===== src/rtl/amba_axi4_pkg.sv =====
// Shared types for the AXI4 burst monitor: error-bit indices, the "no error" code
// and the 8-bit burst length type.
package amba_axi4_pkg;

  localparam int ERR_BITS = 10;

  typedef logic [7:0] axi4_len_t;

  typedef enum logic [3:0] {
    ERR_AW_UNSTABLE          = 4'd0,
    ERR_W_UNSTABLE           = 4'd1,
    ERR_AR_UNSTABLE          = 4'd2,
    ERR_WLAST_MISMATCH       = 4'd3,
    ERR_W_LEAD_OVERFLOW      = 4'd4,
    ERR_B_ORPHAN             = 4'd5,
    ERR_R_ORPHAN             = 4'd6,
    ERR_RLAST_MISMATCH       = 4'd7,
    ERR_OUTSTANDING_OVERFLOW = 4'd8,
    ERR_TIMEOUT              = 4'd9,
    ERR_NONE                 = 4'hF
  } axi4_err_e;

  // Lowest set index wins so simultaneous errors report deterministically.
  function automatic axi4_err_e first_err(input logic [ERR_BITS-1:0] vec);
    axi4_err_e idx;
    idx = ERR_NONE;
    for (int i = ERR_BITS - 1; i >= 0; i--) begin
      if (vec[i]) idx = axi4_err_e'(i[3:0]);
    end
    return idx;
  endfunction

endpackage


===== src/rtl/amba_axi4_len_fifo.sv =====
// Small synchronous FIFO holding burst descriptors; pushes while full and pops
// while empty are ignored so the caller can flag them without corrupting state.
module amba_axi4_len_fifo #(
  parameter int DEPTH = 4,
  parameter int WIDTH = 8
) (
  input  logic                   clk_i,
  input  logic                   rst_i,
  input  logic                   push_i,
  input  logic                   pop_i,
  input  logic [WIDTH-1:0]       data_i,
  output logic [WIDTH-1:0]       data_o,
  output logic                   full_o,
  output logic                   empty_o,
  output logic [$clog2(DEPTH):0] count_o
);

  localparam int PW = $clog2(DEPTH);
  localparam int CW = PW + 1;

  logic [WIDTH-1:0] mem_q [DEPTH];
  logic [PW-1:0]    rd_ptr_q, wr_ptr_q;
  logic [CW-1:0]    count_q;
  logic             do_push, do_pop;

  assign full_o  = (count_q == CW'(DEPTH));
  assign empty_o = (count_q == '0);
  assign count_o = count_q;
  assign data_o  = mem_q[rd_ptr_q];
  assign do_push = push_i && !full_o;
  assign do_pop  = pop_i && !empty_o;

  always_ff @(posedge clk_i or posedge rst_i) begin
    if (rst_i) begin
      rd_ptr_q <= '0;
      wr_ptr_q <= '0;
      count_q  <= '0;
    end else begin
      if (do_push) wr_ptr_q <= wr_ptr_q + PW'(1);
      if (do_pop)  rd_ptr_q <= rd_ptr_q + PW'(1);
      case ({do_push, do_pop})
        2'b10:   count_q <= count_q + CW'(1);
        2'b01:   count_q <= count_q - CW'(1);
        default: count_q <= count_q;
      endcase
    end
  end

  always_ff @(posedge clk_i) begin
    if (do_push) mem_q[wr_ptr_q] <= data_i;
  end

endmodule


===== src/rtl/amba_axi4_burst_monitor.sv =====
// AXI4 burst-level monitor: tracks outstanding bursts per ID, W/R beat counts,
// handshake stability and stall timeouts, reporting sticky errors plus a first-error code.
module amba_axi4_burst_monitor
  import amba_axi4_pkg::*;
#(
  parameter int ADDRESS_WIDTH   = 32,
  parameter int DATA_WIDTH      = 32,
  parameter int ID_WIDTH        = 2,
  parameter int MAX_OUTSTANDING = 4,
  parameter int MAXWAIT         = 16
) (
  input  logic                     ACLK,
  input  logic                     ARESET,
  input  logic                     AWVALID,
  input  logic                     AWREADY,
  input  logic [ID_WIDTH-1:0]      AWID,
  input  logic [ADDRESS_WIDTH-1:0] AWADDR,
  input  axi4_len_t                AWLEN,
  input  logic                     WVALID,
  input  logic                     WREADY,
  input  logic                     WLAST,
  input  logic [DATA_WIDTH-1:0]    WDATA,
  input  logic                     BVALID,
  input  logic                     BREADY,
  input  logic [ID_WIDTH-1:0]      BID,
  input  logic                     ARVALID,
  input  logic                     ARREADY,
  input  logic [ID_WIDTH-1:0]      ARID,
  input  logic [ADDRESS_WIDTH-1:0] ARADDR,
  input  axi4_len_t                ARLEN,
  input  logic                     RVALID,
  input  logic                     RREADY,
  input  logic                     RLAST,
  input  logic [ID_WIDTH-1:0]      RID,
  input  logic                     err_clear,
  output logic [ERR_BITS-1:0]      err,
  output logic [3:0]               err_first,
  output logic [$clog2(MAX_OUTSTANDING*(2**ID_WIDTH)):0] wr_outstanding,
  output logic [$clog2(MAX_OUTSTANDING*(2**ID_WIDTH)):0] rd_outstanding
);

  localparam int NID = 2**ID_WIDTH;
  localparam int OCW = $clog2(MAX_OUTSTANDING * NID) + 1;
  localparam int FCW = $clog2(MAX_OUTSTANDING) + 1;
  localparam int WW  = $clog2(MAXWAIT + 1);
  localparam logic [WW-1:0] WAIT_MAX  = WW'(MAXWAIT);
  localparam logic [WW-1:0] WAIT_LAST = WW'(MAXWAIT - 1);

  logic aw_hs, w_hs, b_hs, ar_hs, r_hs;
  assign aw_hs = AWVALID && AWREADY;
  assign w_hs  = WVALID && WREADY;
  assign b_hs  = BVALID && BREADY;
  assign ar_hs = ARVALID && ARREADY;
  assign r_hs  = RVALID && RREADY;

  logic                              aw_stall_q, w_stall_q, ar_stall_q;
  logic [ID_WIDTH+ADDRESS_WIDTH+7:0] aw_pay_q, ar_pay_q;
  logic [DATA_WIDTH:0]               w_pay_q;
  logic                              e_aw_unst, e_w_unst, e_ar_unst;

  always_ff @(posedge ACLK or posedge ARESET) begin
    if (ARESET) begin
      aw_stall_q <= 1'b0;
      w_stall_q  <= 1'b0;
      ar_stall_q <= 1'b0;
      aw_pay_q   <= '0;
      ar_pay_q   <= '0;
      w_pay_q    <= '0;
    end else begin
      aw_stall_q <= AWVALID && !AWREADY;
      w_stall_q  <= WVALID && !WREADY;
      ar_stall_q <= ARVALID && !ARREADY;
      aw_pay_q   <= {AWID, AWADDR, AWLEN};
      ar_pay_q   <= {ARID, ARADDR, ARLEN};
      w_pay_q    <= {WLAST, WDATA};
    end
  end

  assign e_aw_unst = aw_stall_q && (!AWVALID || ({AWID, AWADDR, AWLEN} != aw_pay_q));
  assign e_w_unst  = w_stall_q  && (!WVALID  || ({WLAST, WDATA} != w_pay_q));
  assign e_ar_unst = ar_stall_q && (!ARVALID || ({ARID, ARADDR, ARLEN} != ar_pay_q));

  // Per-channel stall counters saturate so the timeout fires exactly once per stall.
  logic [4:0]    ch_stall;
  logic [WW-1:0] wait_q [5];
  logic          e_timeout;

  assign ch_stall = {RVALID && !RREADY, BVALID && !BREADY, ARVALID && !ARREADY,
                     WVALID && !WREADY, AWVALID && !AWREADY};

  always_ff @(posedge ACLK or posedge ARESET) begin
    if (ARESET) begin
      for (int i = 0; i < 5; i++) wait_q[i] <= '0;
    end else begin
      for (int i = 0; i < 5; i++) begin
        if (!ch_stall[i])             wait_q[i] <= '0;
        else if (wait_q[i] != WAIT_MAX) wait_q[i] <= wait_q[i] + WW'(1);
      end
    end
  end

  always_comb begin
    e_timeout = 1'b0;
    for (int i = 0; i < 5; i++) begin
      if (ch_stall[i] && (wait_q[i] == WAIT_LAST)) e_timeout = 1'b1;
    end
  end

  logic                aw_push, aw_pop, aw_full, aw_empty;
  logic [ID_WIDTH+7:0] aw_head;
  logic [FCW-1:0]      aw_count;

  amba_axi4_len_fifo #(.DEPTH(MAX_OUTSTANDING), .WIDTH(ID_WIDTH + 8)) u_aw_fifo (
    .clk_i  (ACLK),
    .rst_i  (ARESET),
    .push_i (aw_push),
    .pop_i  (aw_pop),
    .data_i ({AWID, AWLEN}),
    .data_o (aw_head),
    .full_o (aw_full),
    .empty_o(aw_empty),
    .count_o(aw_count)
  );

  logic [8:0]          wbeat_q, wbeat_d, w_beats;
  logic                lead_valid_q, lead_valid_d;
  logic [8:0]          lead_cnt_q, lead_cnt_d;
  logic                bp_inc, bypass;
  logic [ID_WIDTH-1:0] bp_inc_id;
  logic                e_wlast, e_lead, e_aw_ovf;

  assign w_beats = wbeat_q + 9'd1;
  // AW and its only WLAST in the same cycle with nothing queued: match them directly.
  assign bypass  = aw_hs && !lead_valid_q && w_hs && WLAST && aw_empty;

  always_comb begin
    aw_push      = 1'b0;
    aw_pop       = 1'b0;
    wbeat_d      = wbeat_q;
    lead_valid_d = lead_valid_q;
    lead_cnt_d   = lead_cnt_q;
    bp_inc       = 1'b0;
    bp_inc_id    = '0;
    e_wlast      = 1'b0;
    e_lead       = 1'b0;
    e_aw_ovf     = 1'b0;
    if (aw_hs) begin
      if (lead_valid_q) begin
        e_wlast      = (lead_cnt_q != ({1'b0, AWLEN} + 9'd1));
        bp_inc       = 1'b1;
        bp_inc_id    = AWID;
        lead_valid_d = 1'b0;
      end else if (bypass) begin
        e_wlast   = (w_beats != ({1'b0, AWLEN} + 9'd1));
        bp_inc    = 1'b1;
        bp_inc_id = AWID;
      end else if (aw_full) begin
        e_aw_ovf = 1'b1;
      end else begin
        aw_push = 1'b1;
      end
    end
    if (w_hs) begin
      wbeat_d = WLAST ? 9'd0 : w_beats;
      if (WLAST && !aw_empty) begin
        aw_pop    = 1'b1;
        e_wlast   = e_wlast || (w_beats != ({1'b0, aw_head[7:0]} + 9'd1));
        bp_inc    = 1'b1;
        bp_inc_id = aw_head[ID_WIDTH+7:8];
      end else if (WLAST && !bypass) begin
        if (lead_valid_d) begin
          e_lead = 1'b1;
        end else begin
          lead_valid_d = 1'b1;
          lead_cnt_d   = w_beats;
        end
      end
    end
  end

  logic [OCW-1:0] bpend_q [NID];
  logic [OCW-1:0] bpend_d [NID];
  logic           e_borph;

  always_comb begin
    bpend_d = bpend_q;
    e_borph = 1'b0;
    if (bp_inc) bpend_d[bp_inc_id] = bpend_d[bp_inc_id] + OCW'(1);
    if (b_hs) begin
      if (bpend_q[BID] == '0) e_borph = 1'b1;
      else                    bpend_d[BID] = bpend_d[BID] - OCW'(1);
    end
  end

  logic [NID-1:0] r_push, r_pop, r_full, r_empty;
  axi4_len_t      r_head  [NID];
  logic [FCW-1:0] r_count [NID];

  for (genvar g = 0; g < NID; g++) begin : g_rfifo
    amba_axi4_len_fifo #(.DEPTH(MAX_OUTSTANDING), .WIDTH(8)) u_r_fifo (
      .clk_i  (ACLK),
      .rst_i  (ARESET),
      .push_i (r_push[g]),
      .pop_i  (r_pop[g]),
      .data_i (ARLEN),
      .data_o (r_head[g]),
      .full_o (r_full[g]),
      .empty_o(r_empty[g]),
      .count_o(r_count[g])
    );
  end

  logic [8:0] rbeat_q [NID];
  logic [8:0] rbeat_d [NID];
  logic [8:0] r_beats, r_target;
  logic       e_rorph, e_rlast, e_ar_ovf;

  assign r_beats  = rbeat_q[RID] + 9'd1;
  assign r_target = {1'b0, r_head[RID]} + 9'd1;

  always_comb begin
    r_push   = '0;
    r_pop    = '0;
    rbeat_d  = rbeat_q;
    e_rorph  = 1'b0;
    e_rlast  = 1'b0;
    e_ar_ovf = 1'b0;
    if (ar_hs) begin
      if (r_full[ARID]) e_ar_ovf = 1'b1;
      else              r_push[ARID] = 1'b1;
    end
    if (r_hs) begin
      if (r_empty[RID]) begin
        e_rorph = 1'b1;
      end else if (RLAST || (r_beats == r_target)) begin
        e_rlast      = !(RLAST && (r_beats == r_target));
        r_pop[RID]   = 1'b1;
        rbeat_d[RID] = 9'd0;
      end else begin
        rbeat_d[RID] = r_beats;
      end
    end
  end

  logic [ERR_BITS-1:0] new_err, err_q, err_d;
  axi4_err_e           err_first_q, err_first_d;

  assign new_err = {e_timeout, e_aw_ovf || e_ar_ovf, e_rlast, e_rorph, e_borph,
                    e_lead, e_wlast, e_ar_unst, e_w_unst, e_aw_unst};

  always_comb begin
    err_d       = err_q | new_err;
    err_first_d = err_first_q;
    if (err_clear) begin
      err_d       = '0;
      err_first_d = ERR_NONE;
    end else if ((err_q == '0) && (new_err != '0)) begin
      err_first_d = first_err(new_err);
    end
  end

  always_ff @(posedge ACLK or posedge ARESET) begin
    if (ARESET) begin
      wbeat_q      <= '0;
      lead_valid_q <= 1'b0;
      lead_cnt_q   <= '0;
      for (int i = 0; i < NID; i++) begin
        bpend_q[i] <= '0;
        rbeat_q[i] <= '0;
      end
      err_q       <= '0;
      err_first_q <= ERR_NONE;
    end else begin
      wbeat_q      <= wbeat_d;
      lead_valid_q <= lead_valid_d;
      lead_cnt_q   <= lead_cnt_d;
      bpend_q      <= bpend_d;
      rbeat_q      <= rbeat_d;
      err_q        <= err_d;
      err_first_q  <= err_first_d;
    end
  end

  always_comb begin
    wr_outstanding = OCW'(aw_count);
    rd_outstanding = '0;
    for (int i = 0; i < NID; i++) begin
      wr_outstanding = wr_outstanding + bpend_q[i];
      rd_outstanding = rd_outstanding + OCW'(r_count[i]);
    end
  end

  assign err       = err_q;
  assign err_first = err_first_q;

endmodule

===== config.mk =====
export PLATFORM = ihp-sg13g2
export DESIGN_NAME = amba_axi4_burst_monitor
export DESIGN_NICKNAME = d
export VERILOG_FILES = /design/src/rtl/amba_axi4_pkg.sv /design/src/rtl/amba_axi4_len_fifo.sv /design/src/rtl/amba_axi4_burst_monitor.sv
export SDC_FILE = /design/constraint.sdc
export NUM_CORES = 1
export LEC_CHECK = 0
export ABC_AREA = 1
export BUFFER_PORTS_ARGS = -buffer_cell sg13g2_buf_4
export CAP_MARGIN = 20
export CELL_PAD_IN_SITES_DETAIL_PLACEMENT = 0
export CELL_PAD_IN_SITES_GLOBAL_PLACEMENT = 2
export CORE_UTILIZATION = 40
export DETAILED_ROUTE_END_ITERATION = 6
export GPL_ROUTABILITY_DRIVEN = 0
export PLACE_DENSITY = 0.87
export SLEW_MARGIN = 15
export SYNTH_ARGS = -nofsm -noshare
export SYNTH_HDL_FRONTEND = slang
export SYNTH_SLANG_ARGS = --single-unit

===== constraint.sdc =====
create_clock -name ACLK -period 7.43 [get_ports ACLK]
set_input_delay 0.743 -clock ACLK [delete_from_list [all_inputs] [get_ports ACLK]]
set_output_delay 0.743 -clock ACLK [all_outputs]
set_load 0.02 [all_outputs]

## Word level (Yosys, flattened, before mapping)

Memory sizes are Yosys's and may differ from the RTL's.
Index checks and enable logic that the tools add are counted.

| operators by class | value |
|---|---|
| equality and inequality tests | 37 |
| order comparisons | 10 |
| mux-type cells | 127 |
| reductions and logical operators | 84 |
| bitwise logic cells | 9 |
| add/sub/neg operators | 39 |

Operator list:

| kind | count |
|---|---|
| $mux 5 | 18 |
| $ne 42x42->1 | 2 |
| $mux 4 | 16 |
| $mux 20 | 3 |
| $mux 1 | 56 |
| $logic_and 1x1->1 | 41 |
| $bwmux 20 | 2 |
| $and 36x36->36 | 1 |
| $bwmux 36 | 1 |
| $mux 36 | 1 |
| $mux 9 | 4 |
| $not 36->36 | 1 |
| $ne 33x33->1 | 1 |
| $add 5x1->5 const B | 6 |
| $bmux 5 s2 | 3 |
| $pmux 3 s2 | 5 |
| $add 8x1->9 const B | 3 |
| $ne 9x9->1 | 3 |
| $eq 5x4->1 const B | 5 |
| $ne 5x5->1 const B | 5 |
| $logic_not 1->1 | 21 |
| $add 2x1->2 const B | 10 |
| $demux 5 s2 | 2 |
| $add 9x1->9 const B | 2 |
| other kinds (37) | 94 |

| storage, ports and cells | value |
|---|---|
| flip-flop bits (word level) | 269 |
| memories kept | 5 |
| bits of input ports | 135 |
| output and inout bits | 24 |
| memory bits (writable) | 168 |

Memory list:

| name | words | bits a word | read ports | clocked after Yosys merged registers in | wr ports | RTL line | source |
|---|---|---|---|---|---|---|---|
| u_aw_fifo.mem_q | 4 | 10 | 1 | 0 | 1 | amba_axi4_len_fifo.sv:21 | `logic [WIDTH-1:0] mem_q [DEPTH];` |
| g_rfifo[0].u_r_fifo.mem_q | 4 | 8 | 1 | 0 | 1 | amba_axi4_len_fifo.sv:21 |  |
| g_rfifo[1].u_r_fifo.mem_q | 4 | 8 | 1 | 0 | 1 | amba_axi4_len_fifo.sv:21 |  |
| g_rfifo[2].u_r_fifo.mem_q | 4 | 8 | 1 | 0 | 1 | amba_axi4_len_fifo.sv:21 |  |
| g_rfifo[3].u_r_fifo.mem_q | 4 | 8 | 1 | 0 | 1 | amba_axi4_len_fifo.sv:21 |  |

## Logic depth before layout (Yosys ltp)

Gate-level depths: netlist of run 1.

| depth | value |
|---|---|
| depth after elaboration | 24 |
| mapped depth | 33 |

## By module

From an unflattened synthesis of run 1, not the netlist that was laid out.

| unflattened totals | value |
|---|---|
| cell total of the unflattened synthesis | 2577 |
| area, all modules | 40598.1 um2 |

By module, submodules not included:

| module | times used | area an instance (um2) | sequential area each (um2) | cells an instance |
|---|---|---|---|---|
| amba_axi4_burst_monitor | 1 | 23159.6 | 11463.4 | 1514 |
| amba_axi4_len_fifo (g_rfifo[1].u_r_fifo ...) | 2 | 3367.2 | 1910.6 | 205 |
| amba_axi4_len_fifo (g_rfifo[0].u_r_fifo ...) | 2 | 3354.5 | 1910.6 | 203 |
| amba_axi4_len_fifo (u_aw_fifo) | 1 | 3994.9 | 2302.5 | 247 |

## Worst setup path after synthesis of run 1

No wires, ideal clock.

| timing path | value |
|---|---|
| path type | input port to flip-flop |
| from | input port RID[1] |
| to | register err_first_q[0] (netlist: err_first[0]) |
| setup time | 118 ps |
| arrival | 2638 ps |
| buffers on the path | 6 |
| stages | 27 |
| data required time | 7312 ps |
| setup slack | 4674 ps |
| cell sequence | buf_8 inv_2 nor2_2 buf_4 buf_8 a22oi_1 nand2_1 nand4_1 buf_2 nor3_2 nand3_1 nand2_2 inv_1 nand2_1 nand2_2 nor3_2 nand2_2 buf_4 nand2_2 nand3_1 and2_1 nand2_2 o21ai_1 buf_4 nor2_2 nand2_1 nand2_1 |

| on the way | value |
|---|---|
| longest elaborated chain between the ends | 21 |

RTL lines:

| what | RTL line | source |
|---|---|---|
| from (decl) | amba_axi4_burst_monitor.sv:34 | `input logic [ID_WIDTH-1:0] RID,` |
| $not 2->3 (not written as such) | amba_axi4_burst_monitor.sv:218, amba_axi4_burst_monitor.sv:219 |  |
| $bmux 9 s2 / $bmux 8 s2 (equally long branches) | amba_axi4_burst_monitor.sv:218, amba_axi4_burst_monitor.sv:219 |  |
| $mux 9 (not written as such) / $mux 8 (equally long branches) (2 in series) | amba_axi4_burst_monitor.sv:218, amba_axi4_burst_monitor.sv:219 |  |
| $add 9x1->9 / $add 8x1->9 (equally long branches) | amba_axi4_burst_monitor.sv:218, amba_axi4_burst_monitor.sv:219 |  |
| $eq 9x9->1 | amba_axi4_burst_monitor.sv:235, amba_axi4_burst_monitor.sv:236 |  |
| $logic_and 1x1->1 | amba_axi4_burst_monitor.sv:236 | `e_rlast = !(RLAST && (r_beats == r_target));` |
| $logic_not 1->1 | amba_axi4_burst_monitor.sv:236 |  |
| $mux 1 | amba_axi4_burst_monitor.sv:235 | `end else if (RLAST \|\| (r_beats == r_target)) begin` |
| $mux 1 | amba_axi4_burst_monitor.sv:233 | `if (r_empty[RID]) begin` |
| $mux 1 | amba_axi4_burst_monitor.sv:232 | `if (r_hs) begin` |
| $mux 4 (8 in series) | amba_axi4_pkg.sv:28 | `if (vec[i]) idx = axi4_err_e'(i[3:0]);` |
| $mux 4 | amba_axi4_burst_monitor.sv:257 | `end else if ((err_q == '0) && (new_err != '0)) begin` |
| $mux 4 | amba_axi4_burst_monitor.sv:254 | `if (err_clear) begin` |
| to (signal assigned) | amba_axi4_burst_monitor.sv:280 | `err_first_q <= err_first_d;` |
| to (decl) | amba_axi4_burst_monitor.sv:246 | `axi4_err_e err_first_q, err_first_d;` |

Parallel ways exist; a longest one is shown, timed or not. The select of a mux whose other input is x is not followed.
A chain may end at the register's enable or synchronous reset.

## Worst setup path after layout of run 1

| timing path | value |
|---|---|
| from | input port RID[1] |
| to | register err_first_q[2] (netlist: err_first[2]) |

Same word-level chain as after synthesis.

==> results of run 1 <==
sequential cells by signal, summed over array words and instances, names as in the netlist, 3 cells and up:
signal,cells
bpend_q,20
w_pay_q,33
wbeat_q,9
g_rfifo.u_r_fifo.rd_ptr_q,8
ar_pay_q,42
u_aw_fifo.count_o,3
rbeat_q,36
u_aw_fifo.mem_q,40
wait_q,25
err_first,4
g_rfifo.u_r_fifo.wr_ptr_q,8
g_rfifo.u_r_fifo.count_o,12
aw_pay_q,42
err,10
lead_cnt_q,9
g_rfifo.u_r_fifo.mem_q,128
power breakdown:
group          total, mW  switching [mW]  internal (mW)
registers           4.43           0.314           4.12
logic               2.74            1.54           1.20
clock network       1.98           0.697           1.28
total               9.15            2.55           6.59
synth_stat cells, drive strengths merged (10+ instances only):
master / number
nand3: 96
nand2: 476
nand2b: 89
a22oi: 46
buf: 158
xnor2: 116
inv: 276
and2: 10
mux2: 10
nand4: 41
o21ai: 280
nor4: 37
nor2b: 65
a21oi: 122
xor2: 49
nor2: 230
nor3: 48
dfrbpq: 437
path summary, 6_finish.rpt:
kind | from | end | slack [ns] | depth (start not counted)
max reg2reg | g_rfifo[0].u_r_fifo.rd_ptr_q[1] | err_first[2] | 4.55 | 24
min in group asynchronous | ARESET | ar_pay_q[38] | 0.86 | 2
max | RID[1] | err_first[2] | 4.27 | 25
min | wait_q[0] | wait_q[0] | 0.27 | 1
max in group asynchronous | ARESET | aw_pay_q[9] | 5.13 | 8
min reg2reg | wait_q[0] | wait_q[0] | 0.27 | 1
per-layer routing:
layer / vias up / wire, um
Metal3: 268 / 36800
Metal5: - / 0
Metal1: 9348 / -
Metal2: 8193 / 41900
Metal4: 0 / 1930
per-stage QoR:
| stage | power [mW] | hold WS [ns] |
|---|---|---|
| finish | 9.15 | 0.270 |
| global route | 9.62 | 0.296 |
| CTS | 9.21 | 0.275 |
| detailed placement | 7.21 | 0.269 |
| global placement | 7.17 | 0.265 |
| floorplan | 6.34 | 0.250 |
logic make-up after synthesis:
logic type	count (synthesis)	synth area share [%]
compound gates	461	10.7
xor+xnor	165	5.90
buf+inv	434	7.63
flops	437	52.7
mux	10	0.447
other cells	1	0.0179
simple gates	1105	22.6
layout make-up:
class                      instances  share of cell area (%)
clock buffer                      66                    6.38
sequential                       437                    46.0
multi-input combinational       1741                    34.5
tie                              168                    2.62
timing repair buffer             298                    7.11
inverter                         276                    3.38
worst reg2reg max path, stage by stage (launching register included):
cell      delay [ns]
dfrbpq_1        0.20
buf_1           0.19
nand2_1         0.30
inv_4           0.10
a21oi_1         0.10
nor2_1          0.13
nor2_1          0.07
nand2_1         0.07
nand2_2         0.07
nor3_2          0.09
nand3_1         0.13
nor2_1          0.11
nand2_1         0.07
nand2_1         0.05
nand2_2         0.05
nor3_2          0.12
nand2_2         0.07
nand2_2         0.06
nand3_1         0.24
and2_1          0.15
nand2_2         0.04
o21ai_1         0.14
nor2_2          0.12
nand2_1         0.08
nand2_1         0.04
==> impl_metrics.json, run 1 <==
{
  "yosysTopAreaCellShare_pct": 52.7,
  "path_class": "input port to flop",
  "num_vias": 17800,
  "grt_pass1_vias": 18200,
  "drv_fanout": 0,
  "syn_area_per_cell_um2": 15.5,
  "slowest_stage": "nand3_1",
  "die_w_um": 354,
  "synth.largest_area_cell": "dfrbpq_1",
  "dpl-instance-area_mm2": 0.0436,
  "maxCapViolCount": 0,
  "grt_max_degree": 9,
  "hp-class": "flop to flop",
  "postSynthCellCount": 2613,
  "path_clk_slew_ns": 0.03,
  "max_freq_mhz": 316,
  "dr.pass1.iters": 6,
  "grt_pass1_wl_um": 125000,
  "cts_max_level": 3,
  "ff_latch_area_mm2": 0.0214,
  "worst_pin_slew_ns": 0.511,
  "ios": 159,
  "synth_flop_cell": "dfrbpq_1",
  "fin_skew_ns": 0.0121,
  "clock-sinks": 437,
  "rsz0062_at_grt": "false",
  "final_cells": 2986,
  "holdBufCountCts": 0,
  "final_common_cell": "nand2_1",
  "finalMaxSlewViolations": 0,
  "floorplan.die_area_mm2": 0.125,
  "cp-end-kind": "flop",
  "ant_nets": 0,
  "period_minus_slack_ns": 3.16,
  "powerDensity_mw_per_mm2": 196,
  "status": "completed",
  "synth_area_mm2": 0.0406,
  "fin_crit_sh_pct": 42.6,
  "path_buf_inv": 4,
  "grt_antenna_before_repair": 0,
  "wire_per_inst_um": 27.0,
  "clock_latency_ns": 0.30,
  "design_area_mm2": 0.0466,
  "critPathTopFamily": "simple AND/OR/NAND/NOR gates",
  "cp.arrival_ns": 3.34,
  "hold_viol_final": 0,
  "dr.first_iter.drc_count": 758,
  "fillerInstances": 5891,
  "viasPerCell": 5.96,
  "grt_use_total_pct": 8.33,
  "ys_types": 38,
  "dp_slack_ns": 3.97,
  "ir_worst_vdd_mv": 3.96,
  "ys_seq_area_share_pct": 52.7,
  "cts_setup_buffers": 0,
  "nNetsFinal": 3121,
  "grt_util_metal3_pct": 13.9,
  "slowest_delay_ns": 0.24,
  "cts-buffers-inserted": 64,
  "leakagePower_nw": 3590,
  "drive_gt1_share_pct": 10.2,
  "portBuffers": 158,
  "routed_wl_um": 80700,
  "diodes": 0,
  "num_tap_cells": 0,
  "cts_tree": "done",
  "core_area_mm2": 0.0998,
  "post-route-util_pct": 46.6,
  "dpl.hpwl_um": 64300,
  "remaining_drc_errors": 0,
  "initial_core_util_pct": 40.6,
  "final.setup.tns_ns": 0,
  "slew_headroom_pct": 79.6,
  "start_kind": "input port",
  "cts_buffer_depth": 3,
  "fp.dieH_um": 354,
  "placementRows": 83,
  "final_cell_mix": "nand2_1 (454), dfrbpq_1 (437), o21ai_1 (280)",
  "yosysWarningCount": 1,
  "area_delta_synth_final_pct": 14.7,
  "use_metal4_pct": 0.199,
  "metal2_usage_pct": 19.8,
  "busiest_layer": "Metal2",
  "dp_cells": 2920,
  "multiInputGateArea_mm2": 0.0161,
  "cts_resized": 0,
  "cts-root-buf": "buf_16",
  "crit_fanout": 8,
  "ys_ff_latch": 437,
  "grt-ovfl-total": 0,
  "setup_ws_ns": 4.27,
  "crit_required_ns": 7.60,
  "synthTopCellsByArea": "dfrbpq_1 (53%), nand2_1 (8.1%), o21ai_1 (6.3%)",
  "setup_violations": 0
}
No activity file was read; power rests on OpenSTA's default activity.
==> run 2, diff against run 1 <==
--- a/config.mk
+++ b/config.mk
@@ -10,10 +10,10 @@
 export CAP_MARGIN = 20
 export CELL_PAD_IN_SITES_DETAIL_PLACEMENT = 0
 export CELL_PAD_IN_SITES_GLOBAL_PLACEMENT = 2
-export CORE_UTILIZATION = 40
+export CORE_UTILIZATION = 36
 export DETAILED_ROUTE_END_ITERATION = 6
 export GPL_ROUTABILITY_DRIVEN = 0
-export PLACE_DENSITY = 0.87
+export PLACE_DENSITY = 0.82
 export SLEW_MARGIN = 15
 export SYNTH_ARGS = -nofsm -noshare
 export SYNTH_HDL_FRONTEND = slang
==> constraint.sdc (replaced) <==
create_clock -name ACLK -period 2.8 [get_ports ACLK]
set_input_delay 0.28 -clock ACLK [delete_from_list [all_inputs] [get_ports ACLK]]
set_output_delay 0.28 -clock ACLK [all_outputs]
set_load 0.02 [all_outputs]
==> impl_metrics.json, run 2 (synthesized netlist as in run 1, its figures left out) <==
{
  "period_minus_slack_ns": 2.59,
  "worst_pin_slew_ns": 0.476,
  "grt_antenna_before_repair": 0,
  "wl_metal4_um": 951,
  "reg_top3": "g_rfifo.u_r_fifo.mem_q: 128 flops, ar_pay_q: 42 flops, aw_pay_q: 42 flops",
  "path_clk_slew_ns": 0.02,
  "dr.first_iter.drc_count": 753,
  "nNetsFinal": 3204,
  "floorplan.die_area_mm2": 0.137,
  "hp-class": "input port to flop",
  "holdBufCountCts": 0,
  "crit_fanout": 5,
  "post-route-util_pct": 42.5,
  "clock-sinks": 437,
  "status": "completed",
  "wire_per_inst_um": 27.0,
  "diodes": 0,
  "grt_pass1_wl_um": 127000,
  "ant_nets": 0,
  "start_kind": "flop",
  "dpl.hpwl_um": 66300,
  "drt-metal2-wl_um": 45200,
  "grt_use_total_pct": 7.76,
  "path_class": "flop to flop",
  "ir_worst_vdd_mv": 17.9,
  "placementRows": 88,
  "maxCapViolCount": 0,
  "design_area_mm2": 0.0473,
  "cts_buffer_depth": 3,
  "final_cells": 3069,
  "viasPerCell": 5.82,
  "dp_slack_ns": -0.0278,
  "cts-root-buf": "buf_16",
  "leakagePower_nw": 4270,
  "drive_gt1_share_pct": 11.3,
  "fin_skew_ns": 0.0119,
  "setup_ws_ns": 0.213,
  "crit_required_ns": 2.97,
  "largest_reg_flops": 128,
  "largest_register": "g_rfifo.u_r_fifo.mem_q",
  "powerDensity_mw_per_mm2": 518,
  "wl_metal3_um": 36800,
  "max_freq_mhz": 387,
  "initial_core_util_pct": 36.4,
  "grt-ovfl-total": 0,
  "portBuffers": 158,
  "cts_tree": "done",
  "area_delta_synth_final_pct": 16.6,
  "slew_headroom_pct": 81.0,
  "fp.dieH_um": 371,
  "final_common_cell": "nand2_1",
  "core_area_mm2": 0.111,
  "remaining_drc_errors": 0,
  "dr.pass1.iters": 5,
  "grt_max_degree": 9,
  "grt_pass1_vias": 18500,
  "final_cell_mix": "nand2_1 (452), dfrbpq_1 (432), o21ai_1 (280)",
  "cts_max_level": 3,
  "routed_wl_um": 83000,
  "dp_cells": 2985,
  "clock_latency_ns": 0.30,
  "hold_viol_final": 0,
  "final.setup.tns_ns": 0,
  "fin_crit_sh_pct": 92.4,
  "drv_fanout": 0,
  "ios": 159,
  "setup_violations": 0,
  "dpl-instance-area_mm2": 0.0441,
  "finalMaxSlewViolations": 0,
  "die_w_um": 371,
  "cp.arrival_ns": 2.76,
  "num_vias": 17900,
  "cp-end-kind": "flop",
  "num_tap_cells": 0,
  "cts-buffers-inserted": 64
}
[run 2: what timing repair did]
| action | in CTS | in global routing |
|---|---|---|
| setup buffers | 0 | 18 |
| endpoints found under the setup margin | 0 | 27 |
| resized for setup | 0 | 17 |
[run 2: cell type report]
type	count	area [um^2]
Timing Repair Buffer	381	4020
Fill cell	6818	64100
Multi-Input combinational cell	1741	16100
Clock buffer	66	2970
Tie cell	168	1220
Sequential cell	437	21400
Inverter	276	1570
[run 2: metrics by stage]
stage	hold slack [ns]	power (mW)
finish	0.0801	24.5
global route	0.00614	25.8
CTS	0.00928	24.6
detailed placement	0.271	19.3
global placement	0.260	19.2
floorplan	0.250	16.8
[run 2: worst max-delay path, stage by stage, from the launching register on]
cell,delay [ns]
dfrbpq_1,0.25
inv_2,0.07
nor2_2,0.13
buf_8,0.12
nand2b_1,0.05
nand2_1,0.07
nor3_2,0.06
inv_1,0.04
nand2_1,0.10
nor2_1,0.13
nand3_1,0.15
nand2_1,0.07
nand2_1,0.05
nand2_1,0.05
nand2_1,0.06
nor2_1,0.06
nand2_1,0.07
nor3_2,0.10
nand3_1,0.09
nand3_1,0.06
buf_4,0.11
and2_1,0.11
nand2_2,0.06
o21ai_1,0.14
buf_1,0.14
nand3_1,0.09
nand2_1,0.05
[run 2: path summary, 6_finish.rpt]
path                                                  from                              end  slack [ns]  cells after the start
min in group asynchronous                           ARESET  g_rfifo[1].u_r_fifo.wr_ptr_q[0]        0.52                      3
setup / recovery           g_rfifo[2].u_r_fifo.rd_ptr_q[1]                     err_first[2]        0.21                     26
max in group asynchronous                           ARESET                      ar_pay_q[1]        1.53                      6
setup reg to reg           g_rfifo[2].u_r_fifo.rd_ptr_q[1]                     err_first[2]        0.21                     26
hold / removal                                   WDATA[27]                      w_pay_q[27]        0.08                      1
hold reg to reg                                 wait_q[15]                       wait_q[15]        0.27                      1
[run 2: layer usage]
layer | GRT usage, % | part of all wire (%) | vias up
Metal5 | 0 | 0 | -
Metal1 | - | - | 9513
Metal2 | 19.2 | 55 | 8180
Metal3 | 12.5 | 44 | 168
Metal4 | 0 | 1.1 | 0
[run 2: power by group]
part | internal [mW] | switching (mW) | total [mW]
sequential | 10.9 | 0.849 | 11.8
combinational | 3.30 | 4.18 | 7.48
clock | 3.40 | 1.86 | 5.26
total | 17.6 | 6.88 | 24.5
==> run 3, diff against run 2 <==
==> constraint.sdc (replaced) <==
create_clock -name ACLK -period 2.3 [get_ports ACLK]
set_input_delay 0.23 -clock ACLK [delete_from_list [all_inputs] [get_ports ACLK]]
set_output_delay 0.23 -clock ACLK [all_outputs]
set_load 0.02 [all_outputs]
==> impl_metrics.json, run 3 (synthesized netlist as in run 1, its figures left out) <==
{
  "dpl-instance-area_mm2": 0.0461,
  "setup_violations": 38,
  "cts-buffers-inserted": 64,
  "ir_worst_vdd_mv": 38.7,
  "fillerInstances": 6571,
  "grt_max_degree": 9,
  "nNetsFinal": 3589,
  "diodes": 0,
  "floorplan.die_area_mm2": 0.137,
  "dr.first_iter.drc_count": 762,
  "path_class": "flop to flop",
  "post-route-util_pct": 46.6,
  "fin_skew_ns": 0.0126,
  "violations": "setup timing",
  "placementRows": 88,
  "dpl.hpwl_um": 68600,
  "reg_top3": "g_rfifo.u_r_fifo.mem_q: 128 flops, ar_pay_q: 42 flops, aw_pay_q: 42 flops",
  "design_area_mm2": 0.0519,
  "core_area_mm2": 0.111,
  "ios": 159,
  "cts_max_level": 3,
  "status": "finished with violations",
  "remaining_drc_errors": 0,
  "cts_buffer_depth": 3,
  "grt_pass1_vias": 20100,
  "die_w_um": 371,
  "worst_pin_slew_ns": 0.457,
  "holdCritStartpoint": "ARID[0]",
  "start_kind": "flop",
  "max_freq_mhz": 399,
  "final_cell_mix": "dfrbpq_1 (423), nand2_1 (421), buf_1 (403)",
  "path_buf_inv": 4,
  "leakagePower_nw": 4060,
  "final.setup.tns_ns": -4.83,
  "slowest_stage": "dfrbpq_2",
  "num_tap_cells": 0,
  "hp-class": "input port to flop",
  "worstPathCellList": "nand2_2 > buf_2 > o21ai_1 > nand4_1 > buf_4 > nand4_1 > nand3_1 > nor2_2 > nand2_2 > nand2_2 > nand2_2 > nor3_2 > nand2_2 > nand2_2 > nand3_1 > buf_8 > and2_1 > nand2_2 > o21ai_1 > buf_1 > nor2_2 > o21ai_1 > nand2_1",
  "cp-end-kind": "flop",
  "top_layer": "Metal4",
  "rsz0062_at_grt": "true",
  "path_clk_slew_ns": 0.03,
  "drv_fanout": 0,
  "fp.dieH_um": 371,
  "routed_wl_um": 88100,
  "dp_cells": 3208,
  "area_delta_synth_final_pct": 27.9,
  "viasPerCell": 5.61,
  "final_cells": 3454,
  "portBuffers": 158,
  "grt_pass1_wl_um": 135000,
  "finalMaxSlewViolations": 0,
  "clock-sinks": 437,
  "crit_fanout": 5,
  "grt_antenna_before_repair": 0,
  "setup_ws_ns": -0.208,
  "cp.arrival_ns": 2.68,
  "crit_end": "err_first[1]",
  "drt-metal2-wl_um": 49100,
  "powerDensity_mw_per_mm2": 607,
  "dp_slack_ns": -0.333,
  "cts_tree": "done",
  "timing.rr.end": "err_first[1]",
  "slowest_delay_ns": 0.23,
  "period_minus_slack_ns": 2.51,
  "slew_headroom_pct": 81.8,
  "hold_slack_ns": 0.0779,
  "clock_latency_ns": 0.30,
  "critical_path_depth": 23,
  "ff2ff_path_depth": 23,
  "cts-root-buf": "buf_16",
  "dr.pass1.iters": 5,
  "hold_viol_final": 0,
  "critPathTopFamily": "simple AND/OR/NAND/NOR gates",
  "crit_required_ns": 2.47,
  "critPathLaunch": "g_rfifo[0].u_r_fifo.rd_ptr_q[1]",
  "initial_core_util_pct": 36.4,
  "fin_crit_sh_pct": 109,
  "ff_latch_area_mm2": 0.0214,
  "cpMostUsedCell": "nand2_2",
  "r2r_slack_ns": -0.21,
  "r2r-start": "g_rfifo[0].u_r_fifo.rd_ptr_q[1]",
  "largest_register": "g_rfifo.u_r_fifo.mem_q",
  "ant_nets": 0,
  "maxCapViolCount": 0,
  "multiInputGateArea_mm2": 0.0164,
  "wire_per_inst_um": 25.5,
  "largest_reg_flops": 128,
  "grt-ovfl-total": 0,
  "grt_use_total_pct": 8.24,
  "power_mw": 31.5,
  "drive_gt1_share_pct": 14.4,
  "wl_metal3_um": 37100,
  "final_common_cell": "dfrbpq_1",
  "wl_metal4_um": 1890,
  "num_vias": 19400
}
## run 3: cell types whose count changed in the layout (fill, tap and decap cells not counted), moves of 19 or more
cell	previous run	this run
buf_1	199	403
dlygate4sd3_1	0	113
buf_2	17	55
nand2_1	452	421
nand2_2	24	55
buf_8	4	23
## run 3: metal layers
metal	vias to the layer above	track usage [%]
Metal1	10300	-
Metal2	8773	20.8
Metal3	311	12.8
Metal4	0	0.0550
Metal5	-	0
## run 3: layout make-up
class                   instances  share of cell area (%)
inverters                     276                    3.09
multi-input cells            1741                    31.6
flip-flops and latches        437                    41.3
repair buffers                766                    16.0
clock buffers                  66                    5.72
tie cells                     168                    2.35
## run 3: worst min path at each step
stage / slack [ns] / cells after the start / to
CTS: 0.0003 / 1 / aw_pay_q[7]
detailed placement: 0.27 / 1 / wait_q[15]
global route: 0.01 / 1 / ar_pay_q[40]
finish: 0.08 / 1 / ar_pay_q[40]
floorplan: 0.25 / 1 / wait_q[0]
global placement: 0.26 / 1 / wait_q[0]
## run 3: worst register-to-register path, stage by stage (launching register included)
cell and delay, ns:
dfrbpq_2 0.23, nand2_2 0.10, buf_2 0.12, o21ai_1 0.08, nand4_1 0.19, buf_4 0.13, nand4_1 0.09, nand3_1 0.19
nor2_2 0.11, nand2_2 0.07, nand2_2 0.04, nand2_2 0.04, nor3_2 0.12, nand2_2 0.07, nand2_2 0.04, nand3_1 0.14
buf_8 0.12, and2_1 0.09, nand2_2 0.04, o21ai_1 0.08, buf_1 0.09, nor2_2 0.10, o21ai_1 0.07, nand2_1 0.04
## run 3: timing repair
item / in CTS / in global routing
resized for setup: 80 / 63
pin swaps: 48 / 57
hold endpoints to repair: 110 / 3
setup endpoints to repair: 41 / 81
setup buffers: 48 / 34
hold buffers: 110 / 3
## run 3: where the power goes
part	switching (mW)	internal, mW
combinational	5.61	5.16
sequential	1.02	13.3
clock	2.26	4.14
total	8.89	22.6
